$ cat src/rtl/queue_sched_ctrl.sv
// queue_sched_ctrl: sequences deserializer words into the output queue and
// schedules periodic dequeues, round-robin when both compete.
module queue_sched_ctrl #(
  parameter int unsigned WIDTH      = 8,
  parameter int unsigned DEPTH      = 8,
  parameter int unsigned DEQ_PERIOD = 4
) (
  input  logic             clock_10,
  input  logic             reset,
  input  logic [WIDTH-1:0] word_in,
  input  logic             word_valid_in,
  output logic             word_ack_out,
  output logic             ser_busy_out,
  input  logic             drain_en_in,
  input  logic [7:0]       q_len_in,
  input  logic [WIDTH-1:0] q_data_in,
  output logic [WIDTH-1:0] q_data_out,
  output logic             q_enq_out,
  output logic             q_deq_out,
  output logic [WIDTH-1:0] word_out,
  output logic             word_valid_out
);

  localparam int unsigned   TW       = (DEQ_PERIOD > 1) ? $clog2(DEQ_PERIOD) : 1;
  localparam logic [TW-1:0] TMR_LAST = TW'(DEQ_PERIOD - 1);
  localparam logic [7:0]    LEN_FULL = 8'(DEPTH);

  typedef enum logic [1:0] {S_IDLE, S_ENQ, S_DEQ, S_SETTLE} state_e;

  state_e          state_q, state_d;
  logic [TW-1:0]   timer_q, timer_d;
  logic            deq_pend_q, deq_pend_d;
  logic            last_enq_q, last_enq_d;   // 1: last grant was ENQ, 0: DEQ

  logic             q_enq_q, q_enq_d;
  logic             word_ack_q, word_ack_d;
  logic             q_deq_q, q_deq_d;
  logic             word_valid_q, word_valid_d;
  logic [WIDTH-1:0] q_data_q, q_data_d;
  logic [WIDTH-1:0] word_q, word_d;

  logic enq_ok;
  logic deq_ok;

  assign enq_ok = word_valid_in && (q_len_in < LEN_FULL);
  assign deq_ok = deq_pend_q && (q_len_in != 8'd0);

  // Back-pressure follows the queue length directly, even in reset.
  assign ser_busy_out = (q_len_in >= LEN_FULL);

  // State register: FSM, dequeue timer, pending flag, arbitration history.
  always_ff @(posedge clock_10) begin
    if (!reset) begin
      state_q    <= S_IDLE;
      timer_q    <= '0;
      deq_pend_q <= 1'b0;
      last_enq_q <= 1'b0;
    end else begin
      state_q    <= state_d;
      timer_q    <= timer_d;
      deq_pend_q <= deq_pend_d;
      last_enq_q <= last_enq_d;
    end
  end

  // Next state: timer advance, eligibility and round-robin grant.
  always_comb begin
    state_d    = state_q;
    timer_d    = timer_q;
    deq_pend_d = deq_pend_q;
    last_enq_d = last_enq_q;

    if (drain_en_in && !deq_pend_q) begin
      if (timer_q == TMR_LAST) begin
        timer_d    = '0;
        deq_pend_d = 1'b1;
      end else begin
        timer_d = timer_q + TW'(1);
      end
    end

    case (state_q)
      S_IDLE: begin
        if (enq_ok && (!deq_ok || !last_enq_q)) begin
          state_d    = S_ENQ;
          last_enq_d = 1'b1;
        end else if (deq_ok) begin
          state_d    = S_DEQ;
          last_enq_d = 1'b0;
        end
      end
      S_ENQ:    state_d = S_SETTLE;
      S_DEQ: begin
        state_d    = S_SETTLE;
        deq_pend_d = 1'b0;
      end
      S_SETTLE: state_d = S_IDLE;
      default:  state_d = S_IDLE;
    endcase
  end

  // Output decode from the upcoming state so every strobe lines up with its state.
  always_comb begin
    q_enq_d      = 1'b0;
    word_ack_d   = 1'b0;
    q_deq_d      = 1'b0;
    word_valid_d = 1'b0;
    q_data_d     = q_data_q;
    word_d       = word_q;

    if (state_d == S_ENQ) begin
      q_enq_d    = 1'b1;
      word_ack_d = 1'b1;
    end
    if ((state_q == S_IDLE) && (state_d == S_ENQ)) begin
      q_data_d = word_in;
    end
    if (state_d == S_DEQ) begin
      q_deq_d = 1'b1;
    end
    if (state_q == S_DEQ) begin
      word_d       = q_data_in;
      word_valid_d = 1'b1;
    end
  end

  // Output registers.
  always_ff @(posedge clock_10) begin
    if (!reset) begin
      q_enq_q      <= 1'b0;
      word_ack_q   <= 1'b0;
      q_deq_q      <= 1'b0;
      word_valid_q <= 1'b0;
      q_data_q     <= '0;
      word_q       <= '0;
    end else begin
      q_enq_q      <= q_enq_d;
      word_ack_q   <= word_ack_d;
      q_deq_q      <= q_deq_d;
      word_valid_q <= word_valid_d;
      q_data_q     <= q_data_d;
      word_q       <= word_d;
    end
  end

  assign q_enq_out      = q_enq_q;
  assign word_ack_out   = word_ack_q;
  assign q_deq_out      = q_deq_q;
  assign word_valid_out = word_valid_q;
  assign q_data_out     = q_data_q;
  assign word_out       = word_q;

endmodule
$ cat config.mk
export PLATFORM = ihp-sg13g2
export DESIGN_NAME = queue_sched_ctrl
export DESIGN_NICKNAME = d
export VERILOG_FILES = /design/src/rtl/queue_sched_ctrl.sv
export SDC_FILE = /design/constraint.sdc
export NUM_CORES = 1
export LEC_CHECK = 0
export ABC_AREA = 1
export BUFFER_PORTS_ARGS = -buffer_cell sg13g2_buf_4
export CORE_UTILIZATION = 25
export DETAILED_ROUTE_END_ITERATION = 8
export GPL_ROUTABILITY_DRIVEN = 0
export PLACE_DENSITY_LB_ADDON = 0.3
export SYNTH_ARGS = -nofsm -noshare
export SYNTH_HDL_FRONTEND = slang
export SYNTH_SLANG_ARGS = --single-unit
export TNS_END_PERCENT = 50
$ cat constraint.sdc
create_clock -name clock_10 -period 1.1 [get_ports clock_10]
set_input_delay 0.165 -clock clock_10 [delete_from_list [all_inputs] [get_ports clock_10]]
set_output_delay 0.165 -clock clock_10 [all_outputs]
set_load 0.005 [all_outputs]
* After elaboration in Yosys (flattened, before gate mapping)
Index checks and enable logic that the tools add are counted.
Operators by class: multiplexer cells 9, add/subtract/negate cells 1, equal/unequal tests 6, bitwise gates (word level) 1, reduce and logical (&&, ||, !) cells 16, $lt $le $gt $ge 2
Operators by type and width (count):
- 2-bit == test, second input constant | 4
- 8-bit by 4-bit greater-or-equal comparator with 1-bit output, second input constant | 1
- 8-bit by 4-bit < comparator with 1-bit output, second input constant | 1
- 8-bit nonzero test | 1
- 2-bit two-way mux | 3
- 2-bit case mux with 3 select lines | 1
- 1-bit logical AND | 5
- 1-bit two-way mux | 5
- 2-bit by 1-bit == test with 1-bit output, second input constant | 2
- 2-bit AND reduction | 2
- 2-bit OR reduction | 2
- 1-bit zero test | 3
- 2-bit by 1-bit adder with 2-bit output, second input constant | 1
- 2-bit zero test | 1
- 2-bit nonzero test | 1
- 1-bit logical OR | 1
- 1-bit inverter | 1
Storage, ports and cells: output and inout port bits 21, bits of input ports 28, register bits after elaboration 25, logic and storage cells 44

* Depth between registers and ports, before layout
Gate-level depths: netlist of the first run.
word-level depth 9, depth in mapped cells 10, gate-level depth less buffers 8

* Least setup slack after synthesis of the first run
Ideal clock, no wire load.
path type in2reg, from input port q_len_in[5], to register q_data_q[0] (netlist: q_data_out[0]), required time 0.979 ns, cell stages on the path 10, buffers on the path 2, slack 0.135 ns, arrival time 0.844 ns, cell sequence nor2_2 > nand2_2 > nor2b_2 > inv_2 > nor2b_2 > buf_4 > nand3_1 > buf_4 > nand2b_2 > nor2b_1
Between the ends: longest elaborated chain between the ends 9, elaborated cells on any way between the ends 12, classes of those cells order compare (1); eq/ne (1); mux (3); reduce/logical (7)
Ends and longest elaborated chain:
- from (decl) | line 15 | input logic [7:0] q_len_in,
- parallel branches: the longest is 5 deep, another holds 8-bit by 4-bit < comparator with 1-bit output
- 2-bit two-way mux * | line 84 | if (enq_ok && (!deq_ok || !last_enq_q)) begin
- 2-bit case mux with 3 select lines * | line 82 | case (state_q)
- 2-bit by 1-bit == test with 1-bit output * | line 115 | if ((state_q == S_IDLE) && (state_d == S_ENQ)) begin
- 1-bit logical AND * | line 115
- to (signal assigned) | line 141 | q_data_q <= q_data_d;
- to (decl) | line 39 | logic [WIDTH-1:0] q_data_q, q_data_d;
Every way passes the cells marked *. A chain may end at the register's enable or synchronous reset.

* Worst setup path after layout of the first run
from register state_q[0], to register word_q[0] (netlist: word_out[0])
Between the ends: longest elaborated chain between the ends 1
Ends and longest elaborated chain:
- from (decl) | line 30 | state_e state_q, state_d;
- from (signal assigned) | line 59 | state_q <= state_d;
- 2-bit == test | line 121 | if (state_q == S_DEQ) begin
- to (signal assigned) | line 142 | word_q <= word_d;
- to (decl) | line 40 | logic [WIDTH-1:0] word_q, word_d;
Every way passes these cells.

==> metrics.txt, run 1 <==
# TYPE chip_impl_metric gauge
chip_impl_metric{name="layout-area-overhead-vs-synth",unit="%"} 44.95
chip_impl_info{name="cts_tree",value="built"} 1
chip_impl_info{name="setup.worst_path.start",value="state_q[0]"} 1
chip_impl_metric{name="cell_area_after_synthesis",unit="µm²"} 2156
chip_impl_metric{name="worst_endpoint_data_arrival_time",unit="ns"} 0.90
chip_impl_metric{name="global_router_s_overall_resource_usage",unit="%"} 3.512
chip_impl_metric{name="synth_cell_type_count",unit=""} 20
chip_impl_metric{name="clock_latency",unit="ns"} 0.19
chip_impl_metric{name="detail_route.wl_per_cell",unit="µm"} 19.19
chip_impl_metric{name="drt_drc_violations_left",unit=""} 0
chip_impl_metric{name="core_region_area",unit="µm²"} 8361
chip_impl_info{name="critical_path.top_delay_family",value="simple AND/OR/NAND/NOR gates"} 1
chip_impl_metric{name="net-switching-power",unit="mW"} 0.3177
chip_impl_metric{name="power.density_cell_area",unit="nW/µm²"} 616.2
chip_impl_metric{name="number_of_cts_inserted_buffers",unit=""} 5
chip_impl_metric{name="min_path_cells",unit=""} 3
chip_impl_metric{name="synthesis.instances",unit=""} 132
chip_impl_metric{name="p_seq_share",unit="%"} 68.9
chip_impl_metric{name="power.leakage",unit="nW"} 342.9
chip_impl_metric{name="finalClockSkew",unit="ns"} 0.001404
chip_impl_metric{name="setup-violations-final",unit=""} 0
chip_impl_metric{name="yosysTopAreaCellShare",unit="%"} 56.82
chip_impl_metric{name="routed_wire_length",unit="µm"} 4144
chip_impl_metric{name="route.vias.total",unit=""} 927
chip_impl_metric{name="synth.yosys.seq_area_share",unit="%"} 56.82
chip_impl_metric{name="drt_iter0_drc",unit=""} 37
chip_impl_metric{name="tapCellCount",unit=""} 0
chip_impl_metric{name="cts.repair_timing.setup_buffer_count",unit=""} 0
chip_impl_info{name="crit_path_cells",value="nand2b_1 -> nor2_1 -> buf_1 -> nand2_1 -> o21ai_1"} 1
chip_impl_metric{name="routed_via_density",unit=""} 4.292
chip_impl_info{name="run_status",value="finished, final reports clean"} 1
chip_impl_info{name="timing_worst_setup_path_type",value="register to register"} 1
chip_impl_info{name="setup.worst_path.start_class",value="register"} 1
chip_impl_metric{name="initial_core_util",unit="%"} 25.78
chip_impl_info{name="grt_setup_unrepaired",value="false"} 1
chip_impl_metric{name="first_pass_iters",unit=""} 4
chip_impl_info{name="critical-path-slowest-cell",value="sg13g2_dfrbpq_1"} 1
chip_impl_metric{name="postcts_resize_cnt",unit=""} 0
chip_impl_metric{name="std_cell_rows",unit=""} 24
chip_impl_metric{name="dieHeight",unit="µm"} 127.9
chip_impl_metric{name="grt_max_degree",unit=""} 9
chip_impl_metric{name="max-cap-violations",unit=""} 0
chip_impl_metric{name="postCtsHoldBufs",unit=""} 0
chip_impl_metric{name="design.die.area",unit="µm²"} 16350
chip_impl_metric{name="hold_viol_final",unit=""} 0
chip_impl_info{name="synth_top_cells_by_count",value="sg13g2_dfrbpq_1 (25), sg13g2_nand2_1 (22), sg13g2_inv_1 (21)"} 1
chip_impl_metric{name="grtUsagemetal2",unit="%"} 9.496
chip_impl_metric{name="place.port_buffers",unit=""} 48
chip_impl_metric{name="grt_first_pass_wirelength",unit="µm"} 6134
chip_impl_info{name="grt.busiest_layer",value="Metal2"} 1
chip_impl_metric{name="post_synth.cell_area_avg",unit="µm²"} 16.33
chip_impl_metric{name="clock_sinks",unit=""} 25
chip_impl_info{name="synth_largest_area_cell",value="sg13g2_dfrbpq_1"} 1
chip_impl_info{name="worstHoldPathType",value="input pin to register"} 1
chip_impl_info{name="yosys-top-cells-area",value="sg13g2_dfrbpq_1 (57%), sg13g2_nand2_1 (7.4%), sg13g2_inv_1 (5.3%), sg13g2_nand2b_2 (4.7%), sg13g2_nand4_1 (4.0%)"} 1
chip_impl_metric{name="yosys_warnings",unit=""} 1
chip_impl_metric{name="clock_pin_slew_of_the_registers_on_the_worst_case_setup_and_hold_paths",unit="ns"} 0.05
chip_impl_metric{name="critPathRequiredTime",unit="ns"} 1.16
chip_impl_metric{name="clock_tree.buffer_depth",unit=""} 2
chip_impl_metric{name="period_share",unit="%"} 76.45
chip_impl_metric{name="final_period_minus_worst_setup_slack",unit="ns"} 0.8410
chip_impl_metric{name="nets",unit=""} 243
chip_impl_metric{name="final-max-slew-violation-count",unit=""} 0
chip_impl_metric{name="synth-seq-cells",unit=""} 25
chip_impl_metric{name="rr_worst_depth",unit=""} 5
chip_impl_metric{name="final_antenna_net_count",unit=""} 0
chip_impl_info{name="synth-main-ff-cell",value="sg13g2_dfrbpq_1"} 1
chip_impl_metric{name="htree_num_levels",unit=""} 2
chip_impl_metric{name="dp_hpwl",unit="µm"} 3498
chip_impl_info{name="critical_path.reg2reg.startpoint",value="state_q[0]"} 1
chip_impl_metric{name="relSlewSlack",unit="%"} 92.91
chip_impl_info{name="worstHoldStart",value="q_data_in[6]"} 1
chip_impl_metric{name="fmaxAchievable",unit="MHz"} 1189
chip_impl_metric{name="fin_util",unit="%"} 37.37
chip_impl_metric{name="critical_path_cell_count",unit=""} 5
chip_impl_metric{name="fraction_of_power_consumed_by_combinational_cells",unit="%"} 11.8
chip_impl_metric{name="switching_share",unit="%"} 16.50
chip_impl_metric{name="pwr-share-clk",unit="%"} 19.4
chip_impl_metric{name="worst-slew-pin-transition",unit="ns"} 0.1777
chip_impl_metric{name="io_pins",unit=""} 49
chip_impl_metric{name="via_count_of_the_first_global_routing_pass",unit=""} 1009
chip_impl_info{name="root_buffer_cell",value="sg13g2_buf_4"} 1
chip_impl_metric{name="timing.critical_path.buf_inv",unit=""} 1
chip_impl_metric{name="vdd_drop_max",unit="V"} 0.004666
chip_impl_metric{name="internal-power",unit="mW"} 1.607
chip_impl_metric{name="grtUsagemetal4",unit="%"} 0
chip_impl_info{name="timing.critical_path.to_type",value="register"} 1
chip_impl_metric{name="pins_over_their_fanout_limit",unit=""} 0
chip_impl_metric{name="gr-usage-metal3",unit="%"} 5.089
chip_impl_metric{name="worstPathMaxFanout",unit=""} 8
chip_impl_metric{name="tns",unit="ns"} 0
chip_impl_metric{name="cp_slowest_stage_delay",unit="ns"} 0.20
chip_impl_metric{name="global_route.overflow_total",unit=""} 0
chip_impl_metric{name="insertedDiodeCount",unit=""} 0
chip_impl_metric{name="antenna_found_initial",unit=""} 0
chip_impl_metric{name="fill_cells",unit=""} 552
chip_impl_metric{name="fp.dieW",unit="µm"} 127.9
chip_impl_info{name="synth.most_common_cell",value="sg13g2_dfrbpq_1"} 1
chip_impl_metric{name="drive_gt1_share",unit="%"} 31.94
==> worst paths after layout <==
kind	end	slack [ns]
worst max-delay path	word_out[0]	0.26
worst min-delay path	word_out[6]	0.13
worst max register to register	word_out[0]	0.26
worst min register to register	word_out[4]	0.31
==> cells in the final DEF, fill, tap and decap left out, drive strengths merged <==
cell and n:
nor3 2, nand2 24, buf 62, inv 25
nor2b 11, nand3 3, tiehi 25, nor2 7
nand2b 10, xnor2 1, dfrbpq 25, nand4 8
o21ai 9, a21oi 4
==> logic make-up (layout without fill, tap and decap cells) <==
logic type / count (synthesis) / in the layout / share of synthesized area, %
other cells: 1 / 25 / 0.3367
xor+xnor: 1 / 1 / 0.6734
flops: 25 / 25 / 56.82
compound gates: 13 / 13 / 5.471
simple gates: 65 / 65 / 28.37
buf+inv: 27 / 87 / 8.333
==> metal layers <==
| metal | vias up | wire length [µm] |
|---|---|---|
| Metal3 | 2 | 1568 |
| Metal4 | 0 | 6 |
| Metal1 | 568 | - |
| Metal2 | 357 | 2569 |
| Metal5 | - | 0 |
==> per-stage QoR <==
stage	area (µm²)	power [mW]	setup slack, ns	std cells	hold WS, ns
finish	3124	1.925	0.2590	216	0.1299
global placement	3035	1.572	0.06090	208	0.2902
floorplan	2330	1.438	0.1352	156	0.2644
CTS	3124	1.952	0.2309	216	0.1238
global route	3124	2.003	0.1351	216	0.1165
detailed placement	3035	1.575	0.06190	208	0.2956
==> worst reg2reg max path, stage delays in order, from the launching register on <==
cell and delay (ns):
sg13g2_dfrbpq_1 0.20, sg13g2_nand2b_1 0.12, sg13g2_nor2_1 0.09, sg13g2_buf_1 0.17, sg13g2_nand2_1 0.08, sg13g2_o21ai_1 0.05
==> power groups by stage <==
stage               clock network, mW  logic, mW  registers [mW]
floorplan                           0     0.0983            1.34
global placement                    0      0.230            1.34
detailed placement                  0      0.231            1.34
CTS                             0.394      0.233            1.33
global route                    0.422      0.253            1.33
finish                          0.373      0.227            1.33
==> flip-flops by register name, summed over array words and instances (netlist names) <==
name,count
word_valid_out,1
word_ack_out,1
timer_q,2
q_deq_out,1
last_enq_q,1
deq_pend_q,1
q_data_out,8
state_q,2
word_out,8
==> cell type report <==
class                      instances  area [µm²]  share of cell area (%)
tie                               25       181.4                   5.807
sequential                        25        1225                   39.20
inverter                          22       121.6                   3.891
clock buffer                       5       72.58                   2.323
clock inverter                     3       16.33                  0.5226
multi-input combinational         79       743.9                   23.81
timing repair buffer              57       763.9                   24.45
Note: power is estimated with default switching activity, not from simulation.
==> run 2: changes to the inputs <==
--- a/config.mk
+++ b/config.mk
@@ -5,7 +5,7 @@
 export SDC_FILE = /design/constraint.sdc
 export NUM_CORES = 1
 export LEC_CHECK = 0
-export ABC_AREA = 1
+export ABC_AREA = 0
 export BUFFER_PORTS_ARGS = -buffer_cell sg13g2_buf_4
 export CORE_UTILIZATION = 25
 export DETAILED_ROUTE_END_ITERATION = 8
==> constraint.sdc (replaced) <==
create_clock -name clock_10 -period 0.9 [get_ports clock_10]
set_input_delay 0.135 -clock clock_10 [delete_from_list [all_inputs] [get_ports clock_10]]
set_output_delay 0.135 -clock clock_10 [all_outputs]
set_load 0.005 [all_outputs]
==> run 2 against run 1 <==
Setup slack worse by 0.21 ns. Largest cell class unchanged. Die area is 4.1% lower. Synthesized cell count is 20% lower. Area after synthesis is 5.6% lower. Cell area is 0.87% lower. Total power is 17% higher.
==> metrics.txt, run 2 <==
# TYPE chip_impl_metric gauge
chip_impl_metric{name="drt_iter0_drc",unit=""} 20
chip_impl_metric{name="io_pins",unit=""} 49
chip_impl_metric{name="post_synth.cell_area_avg",unit="µm²"} 19.19
chip_impl_metric{name="route.vias.total",unit=""} 878
chip_impl_metric{name="synth-seq-cells",unit=""} 25
chip_impl_metric{name="placed_cells",unit=""} 188
chip_impl_metric{name="dpl_worst_slack",unit="ns"} -0.1765
chip_impl_metric{name="clock_pin_slew_of_the_registers_on_the_worst_case_setup_and_hold_paths",unit="ns"} 0.05
chip_impl_metric{name="metal3_length",unit="µm"} 1473
chip_impl_metric{name="cp_slowest_stage_delay",unit="ns"} 0.15
chip_impl_metric{name="stdcell_count",unit=""} 196
chip_impl_metric{name="place.port_buffers",unit=""} 48
chip_impl_info{name="largest_family_of_logic_cells_by_synthesized_area",value="simple AND/OR/NAND/NOR gates"} 1
chip_impl_metric{name="insertedDiodeCount",unit=""} 0
chip_impl_metric{name="grt_first_pass_wirelength",unit="µm"} 6278
chip_impl_metric{name="yosys_warnings",unit=""} 1
chip_impl_metric{name="dieHeight",unit="µm"} 125.2
chip_impl_metric{name="number_of_cts_inserted_buffers",unit=""} 5
chip_impl_metric{name="fmaxAchievable",unit="MHz"} 1171
chip_impl_metric{name="setup-violations-final",unit=""} 0
chip_impl_metric{name="synthesis.instances",unit=""} 106
chip_impl_metric{name="nets",unit=""} 223
chip_impl_info{name="critical-path-slowest-cell",value="sg13g2_nor4_2"} 1
chip_impl_metric{name="wirelength_metal2",unit="µm"} 2478
chip_impl_metric{name="layout-area-overhead-vs-synth",unit="%"} 52.27
chip_impl_info{name="worstHoldPathType",value="input pin to register"} 1
chip_impl_metric{name="via_count_of_the_first_global_routing_pass",unit=""} 975
chip_impl_metric{name="core_region_area",unit="µm²"} 7804
chip_impl_metric{name="routed_wire_length",unit="µm"} 3968
chip_impl_info{name="yosys-top-cells-area",value="sg13g2_dfrbpq_1 (60%), sg13g2_and2_1 (8.0%), sg13g2_mux2_1 (7.1%), sg13g2_a22oi_1 (4.3%), sg13g2_inv_1 (2.7%)"} 1
chip_impl_metric{name="synth_compound_gate_area_share",unit="%"} 8.461
chip_impl_metric{name="power.density_cell_area",unit="nW/µm²"} 728.8
chip_impl_metric{name="clock_latency",unit="ns"} 0.19
chip_impl_metric{name="first_pass_iters",unit=""} 3
chip_impl_metric{name="synth.yosys.seq_area_share",unit="%"} 60.22
chip_impl_metric{name="clock_sinks",unit=""} 25
chip_impl_metric{name="worst_endpoint_data_arrival_time",unit="ns"} 0.93
chip_impl_metric{name="cts.repair_timing.setup_buffer_count",unit=""} 0
chip_impl_metric{name="period_share",unit="%"} 94.88
chip_impl_metric{name="relSlewSlack",unit="%"} 93.74
chip_impl_metric{name="hold_viol_final",unit=""} 0
chip_impl_metric{name="synth_simple_gate_area_share",unit="%"} 17.93
chip_impl_metric{name="final_antenna_net_count",unit=""} 0
chip_impl_metric{name="synth_xor_area_share",unit="%"} 1.428
chip_impl_metric{name="cell_area_after_synthesis",unit="µm²"} 2034
chip_impl_metric{name="postLayoutSetupSlackWorst",unit="ns"} 0.04605
chip_impl_metric{name="antenna_found_initial",unit=""} 0
chip_impl_info{name="synth_largest_area_cell",value="sg13g2_dfrbpq_1"} 1
chip_impl_info{name="synth-main-ff-cell",value="sg13g2_dfrbpq_1"} 1
chip_impl_metric{name="critPathRequiredTime",unit="ns"} 0.98
chip_impl_metric{name="synth.mux.area_fraction",unit="%"} 7.138
chip_impl_metric{name="worstPathMaxFanout",unit=""} 8
chip_impl_metric{name="htree_num_levels",unit=""} 2
chip_impl_metric{name="yosysTopAreaCellShare",unit="%"} 60.22
chip_impl_metric{name="worst-slew-pin-transition",unit="ns"} 0.1569
chip_impl_metric{name="hold_slack",unit="ns"} 0.1274
chip_impl_info{name="synth.most_common_cell",value="sg13g2_dfrbpq_1"} 1
chip_impl_metric{name="final-max-slew-violation-count",unit=""} 0
chip_impl_info{name="mostFrequentLayoutCells",value="sg13g2_buf_4 (52), sg13g2_dfrbpq_1 (25), sg13g2_tiehi (25)"} 1
chip_impl_metric{name="tapCellCount",unit=""} 0
chip_impl_info{name="root_buffer_cell",value="sg13g2_buf_4"} 1
chip_impl_metric{name="dp_hpwl",unit="µm"} 3342
chip_impl_info{name="timing.critical_path.to_type",value="register"} 1
chip_impl_metric{name="finalClockSkew",unit="ns"} 0.001203
chip_impl_metric{name="power.leakage",unit="nW"} 310.7
chip_impl_metric{name="initial_core_util",unit="%"} 26.06
chip_impl_info{name="run_status",value="finished, final reports clean"} 1
chip_impl_metric{name="max-cap-violations",unit=""} 0
chip_impl_info{name="crit_path_cells",value="buf_8 -> nor4_2 -> nor2b_2 -> inv_2 -> nor4_2 -> buf_8 -> mux2_1"} 1
chip_impl_metric{name="fp.dieW",unit="µm"} 125.2
chip_impl_metric{name="fin_util",unit="%"} 39.69
chip_impl_metric{name="synth_cell_type_count",unit=""} 24
chip_impl_info{name="grt_setup_unrepaired",value="true"} 1
chip_impl_metric{name="design.die.area",unit="µm²"} 15680
chip_impl_info{name="cts_tree",value="built"} 1
chip_impl_metric{name="drt_drc_violations_left",unit=""} 0
chip_impl_metric{name="final_period_minus_worst_setup_slack",unit="ns"} 0.8539
chip_impl_metric{name="vdd_drop_max",unit="V"} 0.003447
chip_impl_metric{name="routed_via_density",unit=""} 4.480
chip_impl_info{name="setup.worst_path.start_class",value="input pin"} 1
chip_impl_metric{name="drive_gt1_share",unit="%"} 31.63
chip_impl_metric{name="std_cell_rows",unit=""} 23
chip_impl_metric{name="pins_over_their_fanout_limit",unit=""} 0
chip_impl_info{name="timing_worst_setup_path_type",value="input pin to register"} 1
chip_impl_metric{name="clock_tree.buffer_depth",unit=""} 2
chip_impl_metric{name="global_router_s_overall_resource_usage",unit="%"} 3.698
chip_impl_metric{name="global_route.overflow_total",unit=""} 0
chip_impl_info{name="layout.cells.most_common",value="sg13g2_buf_4"} 1
chip_impl_metric{name="grt_max_degree",unit=""} 9
chip_impl_metric{name="detail_route.wl_per_cell",unit="µm"} 20.24
chip_impl_metric{name="wl_metal4",unit="µm"} 16
chip_impl_info{name="synth_top_cells_by_count",value="sg13g2_dfrbpq_1 (25), sg13g2_and2_1 (18), sg13g2_inv_1 (10)"} 1
[run 2: changes by cell type after synthesis, sizes merged, moves of 2 or more]
cell / before / now
mux2: 0 / 8
nor2b: 11 / 2
and2: 0 / 18
nor4: 0 / 3
o21ai: 9 / 3
inv: 22 / 11
nand2: 24 / 3
nand4: 8 / 0
nand3: 3 / 1
a22oi: 0 / 8
nand2b: 10 / 2
[run 2: kinds of logic (layout without fill, tap and decap cells)]
logic type                count (synthesis)  count (layout)
and+or+nand+nor                          38              38
DFF                                      25              25
AOI/OAI and AO/OA                        17              17
buffers and inverters                    15              81
muxes                                     8               8
xor gates and xnor gates                  2               2
other                                     1              25
[run 2: metal layers]
metal | track usage (%) | vias to the layer above | share of wire [%]
Metal5 | 0 | - | 0
Metal3 | 5.168 | 4 | 37
Metal4 | 0 | 0 | 0.40
Metal2 | 10.29 | 347 | 62
Metal1 | - | 527 | -
[run 2: metrics by stage]
| stage | TNS [ns] | power (mW) | area (µm²) |
|---|---|---|---|
| 2_1_floorplan | -1.805 | 1.687 | 2208 |
| 3_3_place_gp | -1.319 | 1.821 | 2999 |
| 3_5_place_dp | -1.618 | 1.823 | 2999 |
| 4_1_cts | 0 | 2.282 | 3088 |
| 5_1_grt | -0.004137 | 2.354 | 3097 |
| 6_report | 0 | 2.257 | 3097 |
[run 2: final cells by class]
type                       count  area (µm²)
clock inverter                 3       16.33
tie                           25       181.4
sequential                    25        1225
inverter                      11       61.69
timing repair buffer          62       829.2
clock buffer                   5       72.58
multi-input combinational     65       711.2
fill                         513        4707
[run 2: final timing paths]
| kind | start | endpoint | slack [ns] | cells past startpoint |
|---|---|---|---|---|
| worst min-delay path | q_data_in[2] | word_out[2] | 0.13 | 3 |
| worst max-delay path | q_len_in[3] | q_data_out[1] | 0.05 | 7 |
| worst max register to register | last_enq_q | q_data_out[1] | 0.05 | 5 |
| worst min register to register | word_out[4] | word_out[4] | 0.31 | 2 |
[run 2: what timing repair did]
item / in CTS / in global routing
hold buffers: 0 / 0
setup endpoints to repair: 0 / 5
gates resized for setup: 0 / 1
[run 2: power by group]
part | internal [mW] | total (mW) | switching (mW)
combinational | 0.130 | 0.215 | 0.0851
clock | 0.215 | 0.455 | 0.239
sequential | 1.57 | 1.59 | 0.0212
[run 2: critical path: cells and delay by family]
family | cells | cell delay, ns
simple gates | 3 | 0.42
buf+inv | 3 | 0.23
mux | 1 | 0.15
==> run 3: changes to the inputs <==
--- a/config.mk
+++ b/config.mk
@@ -6,10 +6,11 @@
 export NUM_CORES = 1
 export LEC_CHECK = 0
 export ABC_AREA = 0
-export BUFFER_PORTS_ARGS = -buffer_cell sg13g2_buf_4
+export BUFFER_PORTS_ARGS = -buffer_cell sg13g2_buf_2
 export CORE_UTILIZATION = 25
 export DETAILED_ROUTE_END_ITERATION = 8
 export GPL_ROUTABILITY_DRIVEN = 0
+export HOLD_SLACK_MARGIN = 0.12
 export PLACE_DENSITY_LB_ADDON = 0.3
 export SYNTH_ARGS = -nofsm -noshare
 export SYNTH_HDL_FRONTEND = slang
==> run 3 against run 2 <==
Register-to-register slack about the same. Flip-flop and latch count stayed put. Global-route usage shrank 0.052 points. Utilization fell by 3.2 points. Clock power increased by 2%. Total power is 1.2% lower. Final cell count unchanged. Die area stayed put. Via count rose by 0.68%.
==> metrics.txt, run 3 (synthesized netlist as in run 2, its figures left out) <==
# TYPE chip_impl_metric gauge
chip_impl_metric{name="cts.repair_timing.setup_buffer_count",unit=""} 0
chip_impl_metric{name="nets",unit=""} 223
chip_impl_metric{name="fmaxAchievable",unit="MHz"} 1161
chip_impl_metric{name="worst-slew-pin-transition",unit="ns"} 0.1424
chip_impl_metric{name="global_route.overflow_total",unit=""} 0
chip_impl_info{name="grt_setup_unrepaired",value="false"} 1
chip_impl_metric{name="grt_first_pass_wirelength",unit="µm"} 6076
chip_impl_metric{name="pins_over_their_fanout_limit",unit=""} 0
chip_impl_metric{name="critPathRequiredTime",unit="ns"} 0.98
chip_impl_metric{name="relSlewSlack",unit="%"} 94.32
chip_impl_metric{name="detail_route.wl_per_cell",unit="µm"} 20.43
chip_impl_metric{name="finalClockSkew",unit="ns"} 0.005647
chip_impl_info{name="run_status",value="finished, final reports clean"} 1
chip_impl_info{name="worstHoldPathType",value="input pin to register"} 1
chip_impl_metric{name="drive_gt1_share",unit="%"} 31.63
chip_impl_metric{name="final_antenna_net_count",unit=""} 0
chip_impl_metric{name="tns",unit="ns"} 0
chip_impl_metric{name="max-cap-violations",unit=""} 0
chip_impl_metric{name="layout-area-overhead-vs-synth",unit="%"} 40.14
chip_impl_info{name="cts_tree",value="built"} 1
chip_impl_info{name="timing_worst_setup_path_type",value="register to register"} 1
chip_impl_metric{name="core_region_area",unit="µm²"} 7804
chip_impl_metric{name="design.die.area",unit="µm²"} 15680
chip_impl_info{name="timing.critical_path.to_type",value="register"} 1
chip_impl_metric{name="route.vias.total",unit=""} 884
chip_impl_metric{name="via_count_of_the_first_global_routing_pass",unit=""} 984
chip_impl_metric{name="grt_max_degree",unit=""} 9
chip_impl_info{name="mostFrequentLayoutCells",value="sg13g2_buf_2 (49), sg13g2_tiehi (25), sg13g2_dfrbpq_1 (24)"} 1
chip_impl_metric{name="hold_viol_final",unit=""} 0
chip_impl_metric{name="clock_sinks",unit=""} 25
chip_impl_metric{name="number_of_cts_inserted_buffers",unit=""} 5
chip_impl_metric{name="dpl_worst_slack",unit="ns"} -0.1659
chip_impl_metric{name="htree_num_levels",unit=""} 2
chip_impl_metric{name="antenna_found_initial",unit=""} 0
chip_impl_metric{name="place.port_buffers",unit=""} 48
chip_impl_metric{name="drt_drc_violations_left",unit=""} 0
chip_impl_metric{name="min_path_cells",unit=""} 3
chip_impl_metric{name="insertedDiodeCount",unit=""} 0
chip_impl_metric{name="worst_endpoint_data_arrival_time",unit="ns"} 0.94
chip_impl_metric{name="rr_worst_depth",unit=""} 5
chip_impl_metric{name="clock_tree.buffer_depth",unit=""} 2
chip_impl_metric{name="first_pass_iters",unit=""} 4
chip_impl_metric{name="power.density_cell_area",unit="nW/µm²"} 782.1
chip_impl_metric{name="std_cell_rows",unit=""} 23
chip_impl_metric{name="final_period_minus_worst_setup_slack",unit="ns"} 0.8612
chip_impl_metric{name="worstPathMaxFanout",unit=""} 8
chip_impl_metric{name="dp_hpwl",unit="µm"} 3242
chip_impl_metric{name="postLayoutSetupSlackWorst",unit="ns"} 0.03878
chip_impl_metric{name="stdcell_count",unit=""} 196
chip_impl_metric{name="final-max-slew-violation-count",unit=""} 0
chip_impl_metric{name="clock_latency",unit="ns"} 0.20
chip_impl_metric{name="power.leakage",unit="nW"} 318.2
chip_impl_metric{name="initial_core_util",unit="%"} 26.06
chip_impl_metric{name="fp.dieW",unit="µm"} 125.2
chip_impl_info{name="root_buffer_cell",value="sg13g2_buf_4"} 1
chip_impl_metric{name="dieHeight",unit="µm"} 125.2
chip_impl_metric{name="placed_cells",unit=""} 186
chip_impl_metric{name="io_pins",unit=""} 49
chip_impl_metric{name="period_share",unit="%"} 95.69
chip_impl_metric{name="drt_iter0_drc",unit=""} 38
chip_impl_metric{name="routed_via_density",unit=""} 4.510
chip_impl_info{name="setup.worst_path.start_class",value="register"} 1
chip_impl_metric{name="global_router_s_overall_resource_usage",unit="%"} 3.646
chip_impl_metric{name="tapCellCount",unit=""} 0
chip_impl_info{name="layout.cells.most_common",value="sg13g2_buf_2"} 1
chip_impl_metric{name="setup-violations-final",unit=""} 0
chip_impl_metric{name="clock_pin_slew_of_the_registers_on_the_worst_case_setup_and_hold_paths",unit="ns"} 0.05
chip_impl_metric{name="vdd_drop_max",unit="V"} 0.005809
chip_impl_metric{name="routed_wire_length",unit="µm"} 4005
run 3: what timing repair did:
item	4_1_cts	5_1_grt
endpoints found under the hold margin	2	0
hold buffers	2	0
endpoints found under the setup margin	0	3
resized for setup	0	1
run 3: worst max-delay path: stages (launching register included):
cell and delay [ns]:
sg13g2_dfrbpq_2 0.19, sg13g2_nand2_1 0.04, sg13g2_o21ai_1 0.09, sg13g2_nor4_2 0.14, sg13g2_buf_8 0.13, sg13g2_mux2_1 0.15
run 3: worst paths after layout:
| kind | from | end | slack (ns) |
|---|---|---|---|
| worst max-delay path | last_enq_q | q_data_out[1] | 0.04 |
| worst min-delay path | q_data_in[4] | word_out[4] | 0.13 |
| worst max register to register | last_enq_q | q_data_out[1] | 0.04 |
| worst min register to register | word_out[4] | word_out[4] | 0.30 |
run 3: area by class of cell:
cell class / instances / area (µm²)
timing repair buffer: 62 / 580.6
fill: 533 / 4953
inverter: 11 / 61.69
sequential: 25 / 1227
clock buffer: 5 / 72.58
tie: 25 / 181.4
multi-input combinational: 65 / 711.2
clock inverter: 3 / 16.33
run 3: power breakdown:
group	switching, mW	total, mW	internal [mW]
Combinational	0.0854	0.180	0.0944
Clock	0.248	0.464	0.216
Sequential	0.0193	1.59	1.57
Total	0.353	2.23	1.88
run 3: metrics by stage:
step                      power [mW]  utilization [%]  hold slack [ns]  area (µm²)
after floorplan                1.687                -           0.2535        2208
after global placement         1.781            34.95           0.2884        2727
after detailed placement       1.782            34.95           0.2916        2727
after CTS                      2.247            36.50           0.1200        2849
after global routing           2.310            36.53           0.1206        2850
final                          2.229            36.53           0.1305        2850
run 3: per-layer routing:
layer	GRT usage [%]	wire length, µm	vias up
Metal1	-	-	523
Metal2	10.17	2482	351
Metal3	5.077	1488	10
Metal4	0	34	0
Metal5	0	0	-
